--- config.mk ---
export PLATFORM = ihp-sg13g2
export DESIGN_NAME = two_bit_divider_flat
export DESIGN_NICKNAME = d
export VERILOG_FILES = /design/src/rtl/two_bit_divider_if.sv /design/src/rtl/two_bit_divider.sv /design/src/flat_wrapper.sv
export SDC_FILE = /design/constraint.sdc
export NUM_CORES = 1
export LEC_CHECK = 0
export BUFFER_PORTS_ARGS = -buffer_cell sg13g2_buf_2
export CAP_MARGIN = 5
export CORE_MARGIN = 20
export CORE_UTILIZATION = 45
export CTS_BUF_LIST = sg13g2_buf_4
export DETAILED_ROUTE_END_ITERATION = 6
export GPL_ROUTABILITY_DRIVEN = 0
export PLACE_DENSITY = 0.72
export REMOVE_ABC_BUFFERS = 1
export SLEW_MARGIN = 25
export SYNTH_ARGS = -nofsm -noshare
export SYNTH_HDL_FRONTEND = slang
export SYNTH_SLANG_ARGS = --single-unit
--- constraint.sdc ---
create_clock -name clk -period 1.13 [get_ports clk]
set_clock_uncertainty 0.15 [all_clocks]
set_input_delay 0.226 -clock clk [delete_from_list [all_inputs] [get_ports clk]]
set_output_delay 0.226 -clock clk [all_outputs]
set_load 0.05 [all_outputs]
--- src/rtl/two_bit_divider_if.sv ---
// Request/result bundle for two_bit_divider: start handshake, operands and registered results.
// The master drives the request; the divider (slave) returns quotient, remainder and status.
interface two_bit_divider_if;
    logic       start;
    logic [3:0] dividend;
    logic [1:0] divisor;
    logic [3:0] quotient;
    logic [1:0] remainder;
    logic       busy;
    logic       done;
    logic       dz;

    modport master (
        output start,
        output dividend,
        output divisor,
        input  quotient,
        input  remainder,
        input  busy,
        input  done,
        input  dz
    );

    modport slave (
        input  start,
        input  dividend,
        input  divisor,
        output quotient,
        output remainder,
        output busy,
        output done,
        output dz
    );
endinterface

--- src/rtl/two_bit_divider.sv ---
// Sequential 4-bit by 2-bit restoring divider, one quotient bit per clock, MSB first.
// Optional macro TWO_BIT_DIVIDER_DZ_FAST_EN: divide-by-zero completes one cycle after start with dz.
module two_bit_divider (
    input  logic             clk,
    input  logic             rst,
    two_bit_divider_if.slave bus
);

    typedef enum logic {StIdle, StRun} state_e;

    state_e     state_q, state_d;
    logic [1:0] cnt_q, cnt_d;
    logic [3:0] dvd_q, dvd_d;
    logic [1:0] dvs_q, dvs_d;
    logic [1:0] rem_q, rem_d;
    logic [3:0] qw_q, qw_d;
    logic [3:0] quotient_q, quotient_d;
    logic [1:0] remainder_q, remainder_d;
    logic       busy_q, busy_d;
    logic       done_q, done_d;
    logic       dz_q, dz_d;

    logic [2:0] shifted;
    logic       ge;
    logic [1:0] step_rem;

    // One restoring step. dvd_q shifts left so its MSB is always the next bit to bring down.
    // The subtraction is done modulo 4: a successful step always leaves rem < divisor <= 3.
    always_comb begin
        shifted  = {rem_q, dvd_q[3]};
        ge       = (shifted >= {1'b0, dvs_q});
        step_rem = ge ? (shifted[1:0] - dvs_q) : shifted[1:0];
    end

    always_comb begin
        state_d     = state_q;
        cnt_d       = cnt_q;
        dvd_d       = dvd_q;
        dvs_d       = dvs_q;
        rem_d       = rem_q;
        qw_d        = qw_q;
        quotient_d  = quotient_q;
        remainder_d = remainder_q;
        busy_d      = busy_q;
        done_d      = 1'b0;
        dz_d        = dz_q;

        unique case (state_q)
            StIdle: begin
                if (bus.start) begin
                    dvd_d   = bus.dividend;
                    dvs_d   = bus.divisor;
                    rem_d   = 2'd0;
                    qw_d    = 4'd0;
                    cnt_d   = 2'd0;
                    busy_d  = 1'b1;
                    state_d = StRun;
                end
            end
            StRun: begin
`ifdef TWO_BIT_DIVIDER_DZ_FAST_EN
                if (dvs_q == 2'd0) begin
                    quotient_d  = 4'hF;
                    remainder_d = dvd_q[1:0];
                    dz_d        = 1'b1;
                    done_d      = 1'b1;
                    busy_d      = 1'b0;
                    state_d     = StIdle;
                end else
`endif
                begin
                    rem_d = step_rem;
                    qw_d  = {qw_q[2:0], ge};
                    dvd_d = {dvd_q[2:0], 1'b0};
                    cnt_d = cnt_q + 2'd1;
                    if (cnt_q == 2'd3) begin
                        quotient_d  = {qw_q[2:0], ge};
                        remainder_d = step_rem;
                        dz_d        = 1'b0;
                        done_d      = 1'b1;
                        busy_d      = 1'b0;
                        state_d     = StIdle;
                    end
                end
            end
            default: begin
                state_d = StIdle;
                busy_d  = 1'b0;
            end
        endcase
    end

    always_ff @(posedge clk) begin
        if (rst) begin
            state_q     <= StIdle;
            cnt_q       <= 2'd0;
            dvd_q       <= 4'd0;
            dvs_q       <= 2'd0;
            rem_q       <= 2'd0;
            qw_q        <= 4'd0;
            quotient_q  <= 4'd0;
            remainder_q <= 2'd0;
            busy_q      <= 1'b0;
            done_q      <= 1'b0;
            dz_q        <= 1'b0;
        end else begin
            state_q     <= state_d;
            cnt_q       <= cnt_d;
            dvd_q       <= dvd_d;
            dvs_q       <= dvs_d;
            rem_q       <= rem_d;
            qw_q        <= qw_d;
            quotient_q  <= quotient_d;
            remainder_q <= remainder_d;
            busy_q      <= busy_d;
            done_q      <= done_d;
            dz_q        <= dz_d;
        end
    end

    assign bus.quotient  = quotient_q;
    assign bus.remainder = remainder_q;
    assign bus.busy      = busy_q;
    assign bus.done      = done_q;
    assign bus.dz        = dz_q;

endmodule
--- src/flat_wrapper.sv ---
// flat-port wrapper written by rule: the top's interface ports become plain ports
module two_bit_divider_flat 
  (clk, rst, bus_start, bus_dividend, bus_divisor, bus_quotient, bus_remainder, bus_busy, bus_done, bus_dz);
  two_bit_divider_if bus_i ();
  input  logic clk;
  input  logic rst;
  input wire logic [$bits(bus_i.start)-1:0] bus_start;
  input wire logic [$bits(bus_i.dividend)-1:0] bus_dividend;
  input wire logic [$bits(bus_i.divisor)-1:0] bus_divisor;
  output wire logic [$bits(bus_i.quotient)-1:0] bus_quotient;
  output wire logic [$bits(bus_i.remainder)-1:0] bus_remainder;
  output wire logic [$bits(bus_i.busy)-1:0] bus_busy;
  output wire logic [$bits(bus_i.done)-1:0] bus_done;
  output wire logic [$bits(bus_i.dz)-1:0] bus_dz;
  assign bus_i.start = bus_start;
  assign bus_i.dividend = bus_dividend;
  assign bus_i.divisor = bus_divisor;
  assign bus_quotient = bus_i.quotient;
  assign bus_remainder = bus_i.remainder;
  assign bus_busy = bus_i.busy;
  assign bus_done = bus_i.done;
  assign bus_dz = bus_i.dz;
  two_bit_divider u_core (.clk(clk), .rst(rst), .bus(bus_i));
endmodule
==> key figures, run 1 <==
Floorplanning
  – Die area: 0.0113 mm²
  – Die X: 106 µm
  – Die height: 106 µm
  – I/O pin total: 18
  – Core Area: 0.00401 mm²
  – Row count: 16
  – N_taps: 0
  – Initial core utilization: approximately 50%

Setup path
  – CP arrival: about 0.94 ns
  – R2r worst-path depth: 4
  – Critical path peak fanout: 7
  – Crit Path Class: reg -> reg
  – CP Capture Type: flop
  – Reg-to-Reg End: u_core.bus.remainder[1]
  – Worst R2R Start: u_core.cnt_q[0]
  – CP Data Required Time: 1.04 ns
  – Element type at the critical path start: flop
  – Worst reg2reg setup slack: 0.1 ns

Detailed routing
  – Metal3 wire length: 1370 µm
  – Metal4 wire len: 0 µm
  – Drt initial violations: 50
  – Total Wirelength: 3250 µm
  – DR pass1 iterations: 4
  – Metal2 WL: 1880 µm
  – Antenna-violating nets left: 0
  – Top Layer Used: Metal3
  – Vias: 831
  – Drt via density: 5.16
  – Routed WL per cell: roughly 20 µm
  – Post-route DRC violation count: 0

Clocking
  – Clock latency at the later pin of the worst-skew pair: 0.19 ns
  – Setup bufs post-CTS: 0
  – CTS tree: done
  – H-tree levels: 2
  – Reg clk slew, reported paths: 0.04 ns
  – Resize count post-CTS: 0
  – Hold buffers post-CTS: 0
  – Clock Path Buffers: 2
  – CTS sink cnt: 22
  – Inserted Clock Buffers: 5
  – Root buffer cell: buf_4

STA
  – Actual slew at the worst max-slew pin: ~0.2 ns
  – Unrepaired setup endpoints after global routing: no
  – Final setup fails: 0
  – Final setup margin: 0.0961 ns
  – Max-slew headroom: about nine tenths
  – F_max: between 0.9 and 1 GHz
  – Min Tclk post-route: 1.03 ns
  – Fin. max-slew vios: 0
  – Final hold viol count: 0
  – Max-fanout violation count: 0
  – Fin crit share: between 90% and 100%

Job
  – Max-Cap Viols: 0

Cells and area
  – Diode count: 0
  – Layout Cells excl Fill: about 160
  – Register area: about 0.0011 mm²
  – FILL cells: about 230
  – Final #Nets: 170
  – Area taken by multi-input logic gates: slightly below 800 µm²
  – Area growth from synthesis to layout: 17.1%
  – Share of cells above drive strength 1: 15.5%

Synthesis
  – #FFs+latches synth: 22
  – Post-synthesis cell count: 117
  – Post-synth top area cell: dfrbpq_1
  – Unique masters post-synth: 26
  – Post-synth top area share: 54.2%
  – Syn_area_per_cell: 17.0 µm²
  – Ys Warns: 1
  – Proportion of synthesized chip area in sequential cells: between 50% and 60%
  – Top cells by area, synth: dfrbpq_1, a21oi_1, mux2_1, nand2b_1, o21ai_1
  – Synthesized cell area: 0.00199 mm²

Global routing
  – Gr usage total: 4.22%
  – First-pass GRT wire length: 5140 µm
  – Gr ovfl total: 0
  – Largest net degree at the start of global routing: 9
  – Vias in the first global route: ~860
  – Initial antenna violation count: 0

Power
  – Pwr Density: 663 mW/mm²
  – Leakage: 113 nW
  – VDD IR max: 4550 µV
  – Final total power: roughly 1.5 mW

Placement
  – I/O Buffers: 16
  – Post-Place Cells: 154
  – Detail Placement HPWL: 2470 µm
  – Pre-CTS setup slack: 0.0950 ns

Min path
  – Min-delay worst type: in -> reg
  – Worst Hold Endpoint: u_core.dvs_q[0]
  – Hold Startpoint: bus_divisor[0]
  – Hold Path Stages: 3

Run status
  – Outcome: finished, final reports clean
-- routing by layer --
metal	vias to the layer above	global-route usage [%]
Metal3	0	6.56
Metal2	359	10.9
Metal1	472	-
Metal4	0	0
Metal5	-	0
-- cells in the mapped netlist --
| cell | number |
|---|---|
| dfrbpq_1 | 22 |
| a21oi_1 | 13 |
| nand2_1 | 10 |
| nand2b_1 | 10 |
| nor2_1 | 10 |
| o21ai_1 | 10 |
| nor3_1 | 7 |
| mux2_1 | 5 |
| nor2b_1 | 5 |
| inv_1 | 4 |
| nand3_1 | 3 |
| buf_1 | 2 |
| buf_2 | 2 |
| buf_8 | 2 |
| a22oi_1 | 1 |
| and3_1 | 1 |
| and3_2 | 1 |
| buf_4 | 1 |
| inv_2 | 1 |
| nand3b_1 | 1 |
| nand4_1 | 1 |
| nor2b_2 | 1 |
| or4_1 | 1 |
| tiehi | 1 |
| tielo | 1 |
| xnor2_1 | 1 |
-- state kept, by name, summed over array words and instances (netlist names) --
| name | flops |
|---|---|
| u_core.bus.busy | 1 |
| u_core.bus.done | 1 |
| u_core.bus.quotient | 4 |
| u_core.bus.remainder | 2 |
| u_core.cnt_q | 2 |
| u_core.dvd_q | 4 |
| u_core.dvs_q | 2 |
| u_core.qw_q | 3 |
| u_core.rem_q | 2 |
| u_core.state_q | 1 |
-- metrics by stage --
step | util [%] | hold slack [ns] | instance area, µm² | setup TNS, ns
2_1_floorplan | - | 0.116 | 2050 | -0.0339
3_3_place_gp | 56.0 | 0.132 | 2240 | 0
3_5_place_dp | 56.0 | 0.138 | 2240 | 0
4_1_cts | 58.1 | 0.0552 | 2330 | 0
5_1_grt | 58.1 | 0.0513 | 2330 | 0
6_report | 58.1 | 0.0598 | 2330 | 0
-- report_power, final --
part,switching (mW),internal (mW)
clock network,0.169,0.168
registers,0.0137,1.08
logic,0.0626,0.0470
total,0.245,1.30
-- worst max-delay path by stage --
stage | startpoint | to | slack, ns | depth (start not counted)
after floorplan | u_core.state_q | u_core.bus.remainder[1] | -0.03 | 4
after global placement | bus_start | u_core.cnt_q[1] | 0.12 | 5
after detailed placement | bus_start | u_core.cnt_q[1] | 0.1 | 5
after CTS | u_core.cnt_q[0] | u_core.bus.remainder[1] | 0.08 | 4
after global routing | u_core.state_q | u_core.bus.quotient[0] | 0.009 | 4
final | u_core.cnt_q[0] | u_core.bus.remainder[1] | 0.1 | 4
-- kinds of logic after synthesis --
kind of cell	after synthesis	share of synthesized area, %
AO/OA/AOI/OAI	24	11.0
XOR/XNOR	1	0.730
buffers and inverters	12	6.20
flip-flops	22	54.2
multiplexers	5	4.56
other	2	0.730
AND/OR/NAND/NOR	51	22.5
-- critical path, stage by stage (launching register included) --
cell and delay, ns:
dfrbpq_1 0.22, and3_2 0.21, nand4_1 0.14, mux2_1 0.15, o21ai_1 0.04
-- placed cells by master (no fill, tap or decap) --
cell      count
mux2_1        5
or4_1         1
buf_2        17
nand3b_1      1
buf_1         6
o21ai_1      10
a21oi_1      13
nor3_1        7
inv_1         6
a22oi_1       1
nand2_1      10
nand3_1       3
and3_2        1
buf_4         5
nor2b_1       5
nor2b_2       1
and3_1        1
tiehi        22
xnor2_1       1
tielo         1
nor2_1       10
nand2b_1     10
inv_2         1
nand4_1       1
dfrbpq_1     22
-- layout make-up --
type | instances | area share, %
sequential | 22 | 46.3
multi-input combinational | 81 | 33.2
timing repair buffer | 23 | 8.50
tie | 23 | 7.17
clock buffer | 5 | 3.12
inverter | 5 | 1.25
clock inverter | 2 | 0.468
Power figures use the tool's default switching activity.
==> run 2: changes to the inputs <==
Settings changed: CTS_BUF_LIST sg13g2_buf_4 to sg13g2_buf_16.
==> key figures, run 2 (synthesis results as in run 1) <==
Power
  – Pwr Density: 846 mW/mm²
  – Final total power: 2.10 mW
  – VDD IR max: between 20000 and 25000 µV
  – Leakage: roughly 110 nW

Detailed routing
  – Drt initial violations: 50
  – Vias: 820
  – Drt via density: 5.09
  – Post-route DRC violation count: 0
  – Total Wirelength: approximately 3200 µm
  – Routed WL per cell: between 15 and 20 µm
  – Antenna-violating nets left: 0
  – DR pass1 iterations: 4

Cells and area
  – FILL cells: about 210
  – Most frequent cells in the layout: dfrbpq_1, tiehi, buf_2, a21oi_1
  – Share of cells above drive strength 1: 15.5%
  – Register area: between 0.001 and 0.0015 mm²
  – Final #Nets: 170
  – Final Util: 62.0%
  – Area growth from synthesis to layout: 24.8%
  – Layout Cells excl Fill: between 150 and 200
  – Diode count: 0
  – Area taken by multi-input logic gates: 773 µm²

STA
  – Final setup fails: 0
  – Fin crit share: 91.0%
  – Fin. max-slew vios: 0
  – Max-slew headroom: about 90%
  – Setup TNS: 0 ns
  – Min Tclk post-route: 1.03 ns
  – Final hold viol count: 0
  – Unrepaired setup endpoints after global routing: no
  – Actual slew at the worst max-slew pin: 0.197 ns
  – F_max: between 0.9 and 1 GHz
  – Max-fanout violation count: 0

Clocking
  – Reg clk slew, reported paths: roughly 0.020 ns
  – Clock Path Buffers: 2
  – Resize count post-CTS: 0
  – Root buffer cell: buf_16
  – Hold buffers post-CTS: 0
  – Setup bufs post-CTS: 0
  – Clock latency at the later pin of the worst-skew pair: 0.13 ns
  – CTS tree: done
  – Inserted Clock Buffers: 5
  – CTS sink cnt: 22
  – H-tree levels: 2

Floorplanning
  – Initial core utilization: 49.6%
  – Die height: 106 µm
  – Core Area: approximately 0.004 mm²
  – Die area: between 0.01 and 0.015 mm²
  – N_taps: 0
  – Row count: 16
  – I/O pin total: 18
  – Die X: 106 µm

Setup path
  – CP Capture Type: flop
  – Critical Path, Cell by Cell: nor2b_2 > xnor2_1 > mux2_1 > nand2b_1
  – R2r worst-path depth: 4
  – CP peak stage delay: 0.20 ns
  – Worst R2R Start: u_core.dvs_q[0]
  – Crit Path Class: reg -> reg
  – CP arrival: 0.89 ns
  – Reg-to-Reg End: u_core.rem_q[1]
  – Critical path peak fanout: 3
  – Worst reg2reg setup slack: 0.10 ns
  – Element type at the critical path start: flop
  – CP Data Required Time: 1.00 ns
  – Critical Path Slowest Stage Cell: dfrbpq_1

Global routing
  – Vias in the first global route: ~850
  – Largest net degree at the start of global routing: 9
  – Gr ovfl total: 0
  – First-pass GRT wire length: roughly 5000 µm
  – Gr usage total: between 4 and 5%
  – Initial antenna violation count: 0

Run status
  – Outcome: finished, final reports clean

Min path
  – Hold Path Stages: 3
  – Hold Startpoint: bus_divisor[0]
  – Min-delay worst type: in -> reg
  – Worst Hold Endpoint: u_core.dvs_q[0]

Placement
  – Post-Place Cells: 154
  – I/O Buffers: 16
  – Detail Placement HPWL: 2470 µm

Job
  – Max-Cap Viols: 0
==> run 2: metal layers <==
metal	vias to the layer above	wire length, µm	global-route usage [%]
Metal4	0	0	0
Metal5	-	0	0
Metal1	473	-	-
Metal2	347	1830	10.8
Metal3	0	1350	6.49
==> run 2: worst max path at each step <==
stage / cells after the start / end / slack [ns] / from
after global routing: 4 / u_core.bus.quotient[0] / 0.02 / u_core.state_q
after CTS: 4 / u_core.rem_q[1] / 0.10 / u_core.dvs_q[0]
after detailed placement: 5 / u_core.cnt_q[1] / 0.1 / bus_start
final: 4 / u_core.rem_q[1] / 0.10 / u_core.dvs_q[0]
after global placement: 5 / u_core.cnt_q[1] / 0.12 / bus_start
after floorplan: 4 / u_core.bus.remainder[1] / -0.03 / u_core.state_q
==> run 2: cell type report <==
type                    instances  share of cell area (%)
clock buffers                   5                    9.14
repair buffers                 23                    7.97
multi-input cells              81                    31.1
inverters                       5                    1.17
tie cells                      23                    6.73
clock inverters                 2                   0.439
flip-flops and latches         22                    43.4
==> run 2: critical path: cells and delay by family, from the launching register on <==
family                    cells  cell delay, ns
and+or+nand+nor               2            0.21
muxes                         1            0.19
DFF                           1            0.20
xor gates and xnor gates      1            0.15
==> run 2: where the power goes <==
group | switching, mW | internal (mW) | total (mW)
Combinational | 0.0630 | 0.0470 | 0.110
Sequential | 0.0139 | 1.09 | 1.10
Clock | 0.239 | 0.649 | 0.888
==> run 2: through the flow <==
step | cell area (µm²) | setup WS [ns] | hold slack (ns)
final | 2480 | 0.102 | 0.117
after global routing | 2480 | 0.0238 | 0.120
after CTS | 2480 | 0.101 | 0.114
after detailed placement | 2240 | 0.0950 | 0.138
after global placement | 2240 | 0.124 | 0.132
after floorplan | 2050 | -0.0339 | 0.116
